[config.mk]
export PLATFORM = ihp-sg13g2
export DESIGN_NAME = pc_sequencer
export DESIGN_NICKNAME = d
export VERILOG_FILES = /design/src/rtl/mccoy_pkg.sv /design/src/rtl/pc_sequencer_pc_next.sv /design/src/rtl/pc_sequencer.sv
export SDC_FILE = /design/constraint.sdc
export NUM_CORES = 1
export LEC_CHECK = 0
export BUFFER_PORTS_ARGS = -buffer_cell sg13g2_buf_4
export CAP_MARGIN = 20
export CORE_AREA = 20 20 87 90
export CTS_CLUSTER_DIAMETER = 80
export DETAILED_ROUTE_END_ITERATION = 7
export DIE_AREA = 0 0 107 110
export MAX_ROUTING_LAYER = Metal4
export PLACE_DENSITY = 0.81
export SLEW_MARGIN = 40
export SYNTH_ARGS = -nofsm -noshare
export SYNTH_HDL_FRONTEND = slang
export SYNTH_SLANG_ARGS = --single-unit
[constraint.sdc]
create_clock -name clk -period 1.11 [get_ports clk]
set_input_delay 0 -clock clk [delete_from_list [all_inputs] [get_ports clk]]
set_output_delay 0 -clock clk [all_outputs]
set_load 0.02 [all_outputs]
[src/rtl/mccoy_pkg.sv]
// Shared McCoy core definitions: datapath width defaults, sequencer state
// encoding and the next-PC select values also used by the branch logic.
package mccoy_pkg;

  localparam int unsigned PC_W_DEF    = 6;
  localparam int unsigned INSTR_W_DEF = 8;

  typedef enum logic [1:0] {
    S_FETCH  = 2'd0,
    S_EXEC   = 2'd1,
    S_UPDATE = 2'd2,
    S_HALTED = 2'd3
  } seq_state_t;

  localparam logic PCSEL_INC = 1'b1;
  localparam logic PCSEL_ALU = 1'b0;

endpackage

[src/rtl/pc_sequencer_pc_next.sv]
// Next-PC selection: modulo-2^PC_W increment or ALU jump target.
module pc_next
  import mccoy_pkg::*;
#(
  parameter int unsigned PC_W = PC_W_DEF
) (
  input  logic [PC_W-1:0] pc,
  input  logic            pc_sel,
  input  logic [PC_W-1:0] alu_target,
  output logic [PC_W-1:0] pc_inc,
  output logic [PC_W-1:0] next_pc
);

  always_comb begin
    pc_inc  = pc + PC_W'(1);
    next_pc = (pc_sel == PCSEL_INC) ? pc_inc : alu_target;
  end

endmodule

[src/rtl/pc_sequencer.sv]
// Program counter owner and fetch/execute sequencer for the McCoy core.
// Optional link register enabled by defining MCCOY_LINK_REG_EN.
module pc_sequencer
  import mccoy_pkg::*;
#(
  parameter int unsigned PC_W    = PC_W_DEF,
  parameter int unsigned INSTR_W = INSTR_W_DEF
) (
  input  logic               clk,
  input  logic               reset,
  input  logic               pc_sel,
  input  logic [PC_W-1:0]    alu_target,
  input  logic [INSTR_W-1:0] instr_in,
  input  logic               instr_valid,
  input  logic               halt,
  output logic [PC_W-1:0]    fetch_addr,
  output logic               fetch_req,
  output logic [INSTR_W-1:0] instr_out,
  output logic               exec_en,
  output logic [PC_W-1:0]    pc,
  output logic [PC_W-1:0]    link_out
);

  seq_state_t      state_q, state_d;
  logic            sel_q;
  logic [PC_W-1:0] tgt_q;
  logic [PC_W-1:0] pc_inc;
  logic [PC_W-1:0] pc_nxt;

  pc_next #(.PC_W(PC_W)) u_pc_next (
    .pc         (pc),
    .pc_sel     (sel_q),
    .alu_target (tgt_q),
    .pc_inc     (pc_inc),
    .next_pc    (pc_nxt)
  );

  always_comb begin
    state_d   = state_q;
    fetch_req = 1'b0;
    exec_en   = 1'b0;
    case (state_q)
      S_FETCH: begin
        fetch_req = 1'b1;
        if (instr_valid) state_d = S_EXEC;
      end
      S_EXEC: begin
        exec_en = 1'b1;
        state_d = S_UPDATE;
      end
      S_UPDATE: state_d = halt ? S_HALTED : S_FETCH;
      S_HALTED: if (!halt) state_d = S_FETCH;
      default:  state_d = S_FETCH;
    endcase
  end

  // Branch result is captured at the end of EXEC so UPDATE is immune to
  // decode outputs changing once exec_en has dropped.
  always_ff @(posedge clk) begin
    if (reset) begin
      state_q   <= S_FETCH;
      pc        <= '0;
      instr_out <= '0;
      sel_q     <= PCSEL_INC;
      tgt_q     <= '0;
    end else begin
      state_q <= state_d;
      if (state_q == S_FETCH && instr_valid) instr_out <= instr_in;
      if (state_q == S_EXEC) begin
        sel_q <= pc_sel;
        tgt_q <= alu_target;
      end
      if (state_q == S_UPDATE) pc <= pc_nxt;
    end
  end

  assign fetch_addr = pc;

`ifdef MCCOY_LINK_REG_EN
  logic [PC_W-1:0] link_q;

  always_ff @(posedge clk) begin
    if (reset) begin
      link_q <= '0;
    end else if (state_q == S_UPDATE && sel_q == PCSEL_ALU) begin
      link_q <= pc_inc;
    end
  end

  assign link_out = link_q;
`else
  logic link_unused;

  assign link_unused = ^pc_inc;
  assign link_out    = '0;
`endif

endmodule

* After elaboration in Yosys (flattened, before gate mapping) *
Index checks and enable logic that the tools add are counted.

storage, ports and cells
  flip-flop bits (word level) = 23
  input port bits = 19
  output and inout port bits = 28
  word-level logic and storage cells = 21

cells by class
  $add $sub $neg = 1
  equal/unequal tests = 5
  muxes and demuxes = 7
  reduce and logical (&&, ||, !) cells = 3

operator list
  kind                 count
  $pmux 2 s4           1
  $add 6x1->6 const B  1
  $mux 2               3
  $mux 6               1
  $eq 2x2->1 const B   2
  $ne 2x2->1 const B   2
  $eq 2x1->1 const B   1
  $logic_not 2->1      1
  $mux 1               2
  $reduce_and 2->1     1
  $logic_and 1x1->1    1

* Depth between registers and ports, before layout *
Gate-level depths: netlist (run 1).

  word-level depth = 3
  gate-level depth with buffers = 5
  gate-level depth less buffers = 4

* Hierarchy *
A second synthesis (run 1) with hierarchy kept.

unflattened totals
  cells, all modules = 136
  area total of the unflattened synthesis = 2248.0 um^2

by module, submodules not included
  module        times used  cells each  area each (um^2)  sequential area each (um^2)
  pc_sequencer  1           113         1975.9            1126.7
  pc_next       1           23          272.2             0.0

* Worst setup path after synthesis (run 1) *
OpenSTA, ideal clock, no wires.

  kind = reg-to-reg
  start = register pc[0], in the netlist fetch_addr[0]
  end = register pc[5], in the netlist fetch_addr[5]
  library setup time = 0.127 ns
  data arrival time = 0.742 ns
  required time = 0.983 ns
  setup slack = 0.242 ns
  cell stages (with the launch flop) = 5
  buffers on the path = 0
  clock period less this slack = 0.868 ns
  cell sequence = dfrbpq_1 nand4_1 nor4_1 a21oi_1 o21ai_1

between the ends
  word-level cells in the longest chain between the ends = 2

ends and longest elaborated chain
  what                    line                        text
  from (decl)             pc_sequencer.sv:20          output logic [PC_W-1:0] pc,
  from (signal assigned)  pc_sequencer.sv:73          if (state_q == S_UPDATE) pc <= pc_nxt;
  $add 6x1->6             pc_sequencer_pc_next.sv:15  pc_inc = pc + PC_W'(1);
  $mux 6                  pc_sequencer_pc_next.sv:16  next_pc = (pc_sel == PCSEL_INC) ? pc_inc : alu_target;

No other way between the ends.
A chain may end at the register's enable or synchronous reset.

* Worst setup path in the final report (run 1) *
  start = register state_q[1]
  end = register pc[2], in the netlist fetch_addr[2]

between the ends
  word-level cells in the longest chain between the ends = 1

ends and longest elaborated chain
  what                    line                text
  from (decl)             pc_sequencer.sv:24  seq_state_t state_q, state_d;
  from (signal assigned)  pc_sequencer.sv:67  state_q <= state_d;
  $eq 2x2->1              pc_sequencer.sv:73

No other way between the ends.

==> flow_metrics.py, run 1 <==
metrics = {
    "placement": {
        "place.gp.congestion": 0.661,
        "pre_cts_ws_ps": 175,
        "port_buffers": 40,
        "dp_hpwl_um": 3700,
        "placed_cell_area_um2": 2770,
    },
    "synth": {
        "synth_xor_area_share_pct": 0,
        "postSynthCellCount": 136,
        "synth.top_cell.area_share_pct": 54.2,
        "synth_mux_area_share_pct": 0,
        "synth.top_cells.by_area": "dfrbpq_1, nand2_1, a21oi_1, buf_1, o21ai_1",
        "synth_comb_area_leader": "simple AND/OR/NAND/NOR gates",
        "ys_warn_count": 1,
        "ys_types": 23,
        "syn-mean-instance-area_um2": 15.3,
        "ys_seq_area_share_pct": 54.2,
        "yosys_register_bits": 23,
        "synth_compound_area_share_pct": 14.7,
        "synthSimpleGateAreaFrac_pct": 22.2,
        "yosysTopAreaCell": "dfrbpq_1",
        "syn_area_um2": 2080,
    },
    "setup_path": {
        "reg2reg_to": "fetch_addr[2]",
        "r2r_cells": 5,
        "r2r-start": "state_q[1]",
        "worst-setup-path-type": "reg -> reg",
        "arrival_ps": 1060,
        "required_ps": 1190,
        "cp-end-kind": "flip-flop",
        "r2r_slack_ps": 130,
        "start_kind": "flip-flop",
        "crit_fanout": 8,
    },
    "route": {
        "drt_first_pass_iters": 4,
        "ant_nets": 0,
        "vias_per_cell": 5.27,
        "wl_per_cell_um": 23.5,
        "via_count": 1134,
        "drt_iter0_markers": 78,
        "wirelength_um": 5050,
        "drc": 0,
    },
    "floorplanning": {
        "io_pins": 47,
        "die_height_um": 110,
        "die-area_um2": 11800,
        "core-area_um2": 4290,
        "row_count": 17,
        "initial_utilization_pct": 48.5,
        "num_tap_cells": 0,
        "die_x_um": 107,
    },
    "clock_network": {
        "clock_latency_ps": 210,
        "cts-resized-gates": 0,
        "clk_path_buf_depth": 2,
        "clk_pin_slew_ps": 70,
        "htreeDepth": 2,
        "cts.sinks": 23,
        "cts_buffers": 5,
        "cts_tree": "done",
        "ctsRootBufferMaster": "buf_2",
    },
    "min_path": {
        "hold_depth": 4,
        "hold_class": "in -> reg",
        "hp-start": "instr_valid",
        "hold_path_end": "instr_out[4]",
    },
    "timing": {
        "slew_headroom_pct": 90.7,
        "drv_fanout": 0,
        "setup_violations": 0,
        "setup_slack_ps": 130,
        "fmax_ghz": 1.02,
        "min_period_ps": 980,
        "slew_viol_final": 0,
        "rsz0062_at_grt": "false",
        "fin_crit_sh_pct": 88.3,
        "whs_ps": 43.4,
        "final_hold_viol_count": 0,
        "tightest_slew_ps": 233,
        "fin_skew_ps": 9.62,
        "setup_tns_ps": 0,
    },
    "global_routing": {
        "antenna_found_initial": 0,
        "grt_use_total_pct": 8.65,
        "grt_first_pass_wirelength_um": 7880,
        "grt_max_degree": 9,
        "grt_pass1_vias": 1154,
        "overflow": 0,
    },
    "status": {
        "outcome": "finished clean",
    },
    "power_and_ir_drop": {
        "p_per_area_nw_per_um2": 551,
        "power_leakage_uw": 0.0995,
        "vdd.ir_drop.worst_uv": 2960,
    },
    "cells_and_area": {
        "regArea_um2": 1130,
        "multi_input_area_um2": 767,
        "final_cell_mix": "buf_4, nand2_1, dfrbpq_1, tiehi, a21oi_1",
        "syn_to_final_growth_pct": 48.0,
        "design_area_um2": 3080,
        "nets": 235,
        "drive_gt1_share_pct": 21.4,
        "n_fill_cell": 196,
        "layout_commonest_cell": "buf_4",
        "diodes": 0,
    },
    "job": {
        "maxCapViolCount": 0,
    },
}
how the worst max path moves through the flow:
stage	start	to	slack, ps
finish	state_q[1]	fetch_addr[2]	130
global route	state_q[1]	fetch_addr[2]	30
CTS	state_q[1]	fetch_addr[2]	130
detailed placement	state_q[1]	fetch_addr[2]	180
global placement	state_q[1]	fetch_addr[2]	210
floorplan	fetch_addr[0]	fetch_addr[5]	240
power breakdown:
group / internal, µW / total (µW) / switching, µW
clock: 93.1 / 271 / 178
sequential: 1160 / 1180 / 19.9
combinational: 123 / 244 / 121
logic make-up (layout without fill, tap and decap cells):
logic type | count (synthesis) | after routing
buf+inv | 22 | 74
flops | 23 | 23
compound gates | 33 | 33
other cells | 2 | 29
simple gates | 56 | 56
repair_timing:
action                     CTS  global route
hold buffers                16             0
hold endpoints to repair    21             0
setup buffers                0             0
setup endpoints to repair    0             0
flip-flops by register name, indices dropped and copies added (netlist names):
name,flops
instr_out,8
fetch_addr,6
tgt_q,6
state_q,2
sel_q,1
synth_stat cells (all sizes together):
cell type and n:
nand3 1, or2 2, inv 4, nand4 1, nor3 4, nor4 1
and2 4, or4 1, nand2b 2, o21ai 7, nor2 4, nor2b 4
buf 18, nand2 31, dfrbpq 23, tielo 1, tiehi 1, a22oi 4
or3 1, a21oi 22
critical path, stage by stage (launching register included):
cell	delay [ps]
dfrbpq_1	220
nand2b_1	150
buf_1	190
nor3_1	120
o21ai_1	80
a21oi_1	90
final cells by class:
| type | count | share of cell area [%] |
|---|---|---|
| multi-input cells | 89 | 24.9 |
| clock buffers | 5 | 1.47 |
| flip-flops and latches | 23 | 36.6 |
| clock inverters | 1 | 0.177 |
| inverters | 4 | 0.708 |
| tie cells | 29 | 6.84 |
| repair buffers | 64 | 29.2 |
per-stage QoR:
step | utilization [%] | instances | power [µW]
floorplan | - | 163 | 1310
global route | 71.8 | 215 | 1750
detailed placement | 64.5 | 193 | 1400
CTS | 71.8 | 215 | 1690
finish | 71.8 | 215 | 1690
global placement | 64.5 | 193 | 1390
layer usage:
metal | routed length [µm] | up-vias | GRT usage, %
Metal1 | - | 585 | -
Metal2 | 2830 | 500 | 17.5
Metal3 | 2040 | 49 | 8.34
Metal4 | 184 | 0 | 0.241
Metal5 | 0 | - | -
Note: power is estimated with default switching activity, not from simulation.
==> run 2: changes to the inputs <==
--- a/config.mk
+++ b/config.mk
@@ -7,12 +7,12 @@
 export LEC_CHECK = 0
 export BUFFER_PORTS_ARGS = -buffer_cell sg13g2_buf_4
 export CAP_MARGIN = 20
-export CORE_AREA = 20 20 87 90
+export CORE_AREA = 20 20 89 92
 export CTS_CLUSTER_DIAMETER = 80
 export DETAILED_ROUTE_END_ITERATION = 7
-export DIE_AREA = 0 0 107 110
+export DIE_AREA = 0 0 109 112
 export MAX_ROUTING_LAYER = Metal4
-export PLACE_DENSITY = 0.81
+export PLACE_DENSITY = 0.76
 export SLEW_MARGIN = 40
 export SYNTH_ARGS = -nofsm -noshare
 export SYNTH_HDL_FRONTEND = slang
==> constraint.sdc (replaced) <==
create_clock -name clk -period 0.9 [get_ports clk]
set_input_delay 0 -clock clk [delete_from_list [all_inputs] [get_ports clk]]
set_output_delay 0 -clock clk [all_outputs]
set_load 0.02 [all_outputs]
==> run 2 against run 1 <==
Effect of this change:
- the flow now finishes with violations (negative setup slack)
- first-iteration DRC count rose by 67%
- clock skew fell by 2.2 ps
- maximum frequency is 6.6% higher
- combinational power grew 32%
- critical path depth rose by 1
- global-route usage down 0.40 points
- sequential power up 24%
- setup slack worse by 150 ps
- cell area rose by 5.0%
- die area grew 3.7%
- critical endpoint is now fetch_addr[3]
==> flow_metrics.py, run 2 (synthesis results as in run 1) <==
metrics = {
    "status": {
        "outcome": "complete, but fails checks",
        "violations": "negative setup slack",
    },
    "floorplanning": {
        "core-area_um2": 4670,
        "initial_utilization_pct": 44.5,
        "die-area_um2": 12200,
        "io_pins": 47,
        "die_height_um": 112,
        "die_x_um": 109,
        "num_tap_cells": 0,
        "row_count": 18,
    },
    "setup_path": {
        "r2r_slack_ps": -20,
        "cp_slowest_stage_delay_ps": 200,
        "cp_num_buf_inv": 2,
        "crit_path_top_delay_cell": "dfrbpq_1",
        "r2r-start": "fetch_addr[1]",
        "r2r_cells": 6,
        "worstPathCellList": "buf_4, nand3_1, buf_2, nor3_2, o21ai_1, a21oi_1",
        "reg2reg_to": "fetch_addr[3]",
        "cp-end-kind": "flip-flop",
        "crit_family": "buffers and inverters",
        "start_kind": "flip-flop",
        "required_ps": 980,
        "worst-setup-path-type": "reg -> reg",
        "crit_fanout": 6,
        "arrival_ps": 1000,
    },
    "min_path": {
        "hold_path_end": "sel_q",
        "hp-start": "pc_sel",
        "hold_depth": 4,
        "hold_class": "in -> reg",
    },
    "job": {
        "maxCapViolCount": 0,
    },
    "power_and_ir_drop": {
        "vdd.ir_drop.worst_uv": 4650,
        "power_leakage_uw": 0.114,
        "p_per_area_nw_per_um2": 650,
    },
    "timing": {
        "setup_slack_ps": -19.4,
        "final_hold_viol_count": 0,
        "drv_fanout": 0,
        "slew_viol_final": 0,
        "rsz0062_at_grt": "true",
        "fin_skew_ps": 7.45,
        "slew_headroom_pct": 93.8,
        "min_period_ps": 919,
        "setup_violations": 1,
        "tightest_slew_ps": 156,
        "fin_crit_sh_pct": 102,
        "fmax_ghz": 1.09,
    },
    "cells_and_area": {
        "design_area_um2": 3230,
        "largest-register": "instr_out",
        "diodes": 0,
        "fin_cells": 224,
        "final_cell_mix": "buf_4, nand2_1, tiehi",
        "n_fill_cell": 227,
        "drive_gt1_share_pct": 29.0,
        "syn_to_final_growth_pct": 55.3,
        "layout_commonest_cell": "buf_4",
        "nets": 244,
        "largest_reg_flops": 8,
    },
    "clock_network": {
        "htreeDepth": 2,
        "clk_path_buf_depth": 2,
        "clk_pin_slew_ps": 70,
        "ctsRootBufferMaster": "buf_2",
        "cts_buffers": 5,
        "cts_tree": "done",
        "clock_latency_ps": 200,
        "cts.sinks": 23,
    },
    "route": {
        "wirelength_um": 4970,
        "drt_first_pass_iters": 4,
        "wl_per_cell_um": 22.2,
        "ant_nets": 0,
        "vias_per_cell": 5.08,
        "drt_iter0_markers": 130,
        "dr_wl_metal3_um": 1820,
        "top_layer_used": "Metal4",
        "drc": 0,
        "via_count": 1139,
        "wl_metal2_um": 2970,
        "metal4_length_um": 177,
    },
    "global_routing": {
        "grt_max_degree": 9,
        "grt_first_pass_wirelength_um": 7700,
        "overflow": 0,
        "grt_use_total_pct": 8.25,
        "antenna_found_initial": 0,
        "grt_pass1_vias": 1168,
    },
    "placement": {
        "place.gp.congestion": 0.660,
        "place_inst": 197,
        "port_buffers": 40,
        "dp_hpwl_um": 3590,
        "pre_cts_ws_ps": -2.71,
        "placed_cell_area_um2": 2810,
    },
}
-- run 2: changes by cell type in the layout (fill, tap and decap cells not counted), sizes merged --
cell,change
buf,+9
-- run 2: power breakdown --
| group | internal [µW] | switching (µW) |
|---|---|---|
| clock | 114 | 208 |
| sequential | 1430 | 21.7 |
| combinational | 169 | 152 |
-- run 2: timing repair --
| item | in CTS | in global routing |
|---|---|---|
| hold endpoints to repair | 17 | 0 |
| endpoints found under the setup margin | 3 | 13 |
| cloned | 0 | 0 |
| pin swaps | 0 | 2 |
| hold buffers | 16 | 0 |
| setup buffers | 2 | 3 |
| resized for setup | 4 | 13 |
-- run 2: how the worst max path moves through the flow --
stage,start,endpoint,slack [ps],cells after the start
floorplan,fetch_addr[0],fetch_addr[5],30,4
global route,fetch_addr[1],fetch_addr[3],-90,6
CTS,fetch_addr[3],fetch_addr[5],10,4
global placement,fetch_addr[0],fetch_addr[3],70,5
detailed placement,state_q[1],fetch_addr[2],-3,5
finish,fetch_addr[1],fetch_addr[3],-20,6
-- run 2: layout make-up --
class	count	area, µm²	area share (%)
clock buffer	5	45.4	1.40
clock inverter	1	5.44	0.169
inverter	4	23.6	0.730
multi-input combinational	89	793	24.6
sequential	23	1130	35.1
tie	29	210	6.52
timing repair buffer	73	1020	31.6
-- run 2: metrics by stage --
step / total power (µW) / utilization, % / TNS (ps) / hold slack [ps]
finish: 2100 / 69.2 / -19.4 / 51.4
global route: 2170 / 69.2 / -86.1 / 40.3
CTS: 2100 / 67.5 / 0 / 45.8
detailed placement: 1740 / 60.2 / -2.71 / 165
global placement: 1730 / 60.2 / 0 / 157
floorplan: 1610 / - / 0 / 52.7
-- run 2: layer usage --
metal	vias to the layer above	GRT usage [%]
Metal2	497	17.4
Metal4	0	0.366
Metal1	605	-
Metal5	-	-
Metal3	37	7.35
-- run 2: tightest hold or removal path, delay by kind of cell --
family	cells	cell delay [ps]
buf+inv	1	60
simple gates	2	90
compound gates	1	40
==> run 3: changes to the inputs <==
--- a/config.mk
+++ b/config.mk
@@ -8,6 +8,7 @@
 export BUFFER_PORTS_ARGS = -buffer_cell sg13g2_buf_4
 export CAP_MARGIN = 20
 export CORE_AREA = 20 20 89 92
+export CTS_BUF_LIST = sg13g2_buf_4 sg13g2_buf_8
 export CTS_CLUSTER_DIAMETER = 80
 export DETAILED_ROUTE_END_ITERATION = 7
 export DIE_AREA = 0 0 109 112
==> run 3 against run 2 <==
Effect of this change:
- the flow now finishes without violations
- power is 4.6% higher
- die area did not move
- combinational power fell by 2%
- core utilization decreased by 0.31 points
- flip-flop and latch count stayed put
- non-clock buffer count fell by 2
- clock-buffer cell count did not move
- sequential share of layout area barely moved
- sequential power about the same
- setup slack better by 37 ps
- final cell count decreased by 0.89%
==> flow_metrics.py, run 3 (synthesis results as in run 1) <==
metrics = {
    "route": {
        "via_count": 1117,
        "drt_iter0_markers": 58,
        "drt_first_pass_iters": 4,
        "vias_per_cell": 5.03,
        "wl_per_cell_um": 21.7,
        "ant_nets": 0,
        "drc": 0,
        "wirelength_um": 4810,
    },
    "global_routing": {
        "antenna_found_initial": 0,
        "overflow": 0,
        "grt_first_pass_wirelength_um": 7680,
        "grt_max_degree": 9,
        "grt_pass1_vias": 1164,
        "grt_use_total_pct": 8.11,
    },
    "clock_network": {
        "clk_path_buf_depth": 2,
        "cts_buffers": 5,
        "ctsRootBufferMaster": "buf_4",
        "clock_latency_ps": 190,
        "cts.sinks": 23,
        "clk_pin_slew_ps": 40,
        "htreeDepth": 2,
        "cts_tree": "done",
    },
    "cells_and_area": {
        "nets": 242,
        "diodes": 0,
        "drive_gt1_share_pct": 27.0,
        "final_cell_mix": "buf_4, nand2_1, tiehi",
        "layout_commonest_cell": "buf_4",
        "n_fill_cell": 226,
        "fin_cells": 222,
        "largest-register": "instr_out",
        "syn_to_final_growth_pct": 54.6,
        "design_area_um2": 3220,
        "largest_reg_flops": 8,
    },
    "floorplanning": {
        "io_pins": 47,
        "die_height_um": 112,
        "die-area_um2": 12200,
        "num_tap_cells": 0,
        "core-area_um2": 4670,
        "initial_utilization_pct": 44.5,
        "die_x_um": 109,
        "row_count": 18,
    },
    "timing": {
        "fin_skew_ps": 5.26,
        "min_period_ps": 882,
        "slew_headroom_pct": 93.1,
        "fmax_ghz": 1.13,
        "fin_crit_sh_pct": 98.0,
        "setup_tns_ps": 0,
        "setup_violations": 0,
        "whs_ps": 70.5,
        "drv_fanout": 0,
        "tightest_slew_ps": 174,
        "final_hold_viol_count": 0,
        "slew_viol_final": 0,
    },
    "setup_path": {
        "crit_fanout": 3,
        "required_ps": 970,
        "arrival_ps": 950,
        "worst-setup-path-type": "reg -> reg",
        "cp-end-kind": "flip-flop",
        "start_kind": "flip-flop",
    },
    "placement": {
        "port_buffers": 40,
        "dp_hpwl_um": 3590,
        "placed_cell_area_um2": 2810,
        "place_inst": 197,
        "place.gp.congestion": 0.660,
    },
    "job": {
        "maxCapViolCount": 0,
    },
    "power_and_ir_drop": {
        "power_leakage_uw": 0.115,
        "vdd.ir_drop.worst_uv": 3730,
        "p_per_area_nw_per_um2": 683,
    },
    "min_path": {
        "hold_class": "in -> reg",
    },
    "status": {
        "outcome": "finished clean",
    },
}
## run 3: cell count changes in the layout (fill, tap and decap cells not counted)
cell,delta
buf_2,-5
buf_4,+2
dfrbpq_1,+2
dfrbpq_2,-2
buf_1,+1
nand2_1,-1
nand2_2,+1
nand2b_1,+1
nand2b_2,-1
## run 3: critical path: stages (launching register included)
cell and delay (ps):
dfrbpq_1 180, nand4_1 180, buf_1 130, nor3_1 120, or4_1 110, o21ai_1 50
## run 3: per-layer routing
layer / vias to the layer above / global-route usage (%) / wire [µm]
Metal5: - / - / 0
Metal4: 0 / 0.203 / 236
Metal3: 44 / 7.44 / 1790
Metal2: 468 / 17.0 / 2790
Metal1: 605 / - / -
## run 3: final timing paths
path                                     from            end  depth (start not counted)  slack [ps]
worst max-delay path            fetch_addr[3]  fetch_addr[5]                          5          20
worst min-delay path                   pc_sel          sel_q                          4          70
worst max register to register  fetch_addr[3]  fetch_addr[5]                          5          20
worst min register to register   instr_out[2]   instr_out[2]                          2         300
## run 3: timing repair
item	CTS	global route
setup endpoints to repair	1	16
pin swaps	0	1
hold buffers	16	0
resized for setup	1	10
endpoints found under the hold margin	16	0
setup buffers	2	2
## run 3: metrics by stage
step | utilization [%] | setup WS (ps) | total power, µW
floorplan | - | 31.6 | 1610
global placement | 60.2 | 71.2 | 1730
detailed placement | 60.2 | -2.71 | 1740
CTS | 68.0 | 9.31 | 2210
global route | 68.8 | -46.0 | 2270
finish | 68.8 | 18.1 | 2200
## run 3: final cells by class
type                            count  area, µm²  area share (%)
Sequential cell                    23       1130            35.1
Tie cell                           29        210            6.55
Clock buffer                        5       72.6            2.26
Inverter                            4       23.6           0.734
Clock inverter                      1       5.44           0.169
Timing Repair Buffer               71        983            30.6
Multi-Input combinational cell     89        791            24.6
## run 3: report_power, final
part	total, µW	switching, µW	internal [µW]
registers	1460	21.2	1440
logic	315	150	165
clock network	419	211	208
total	2200	382	1810
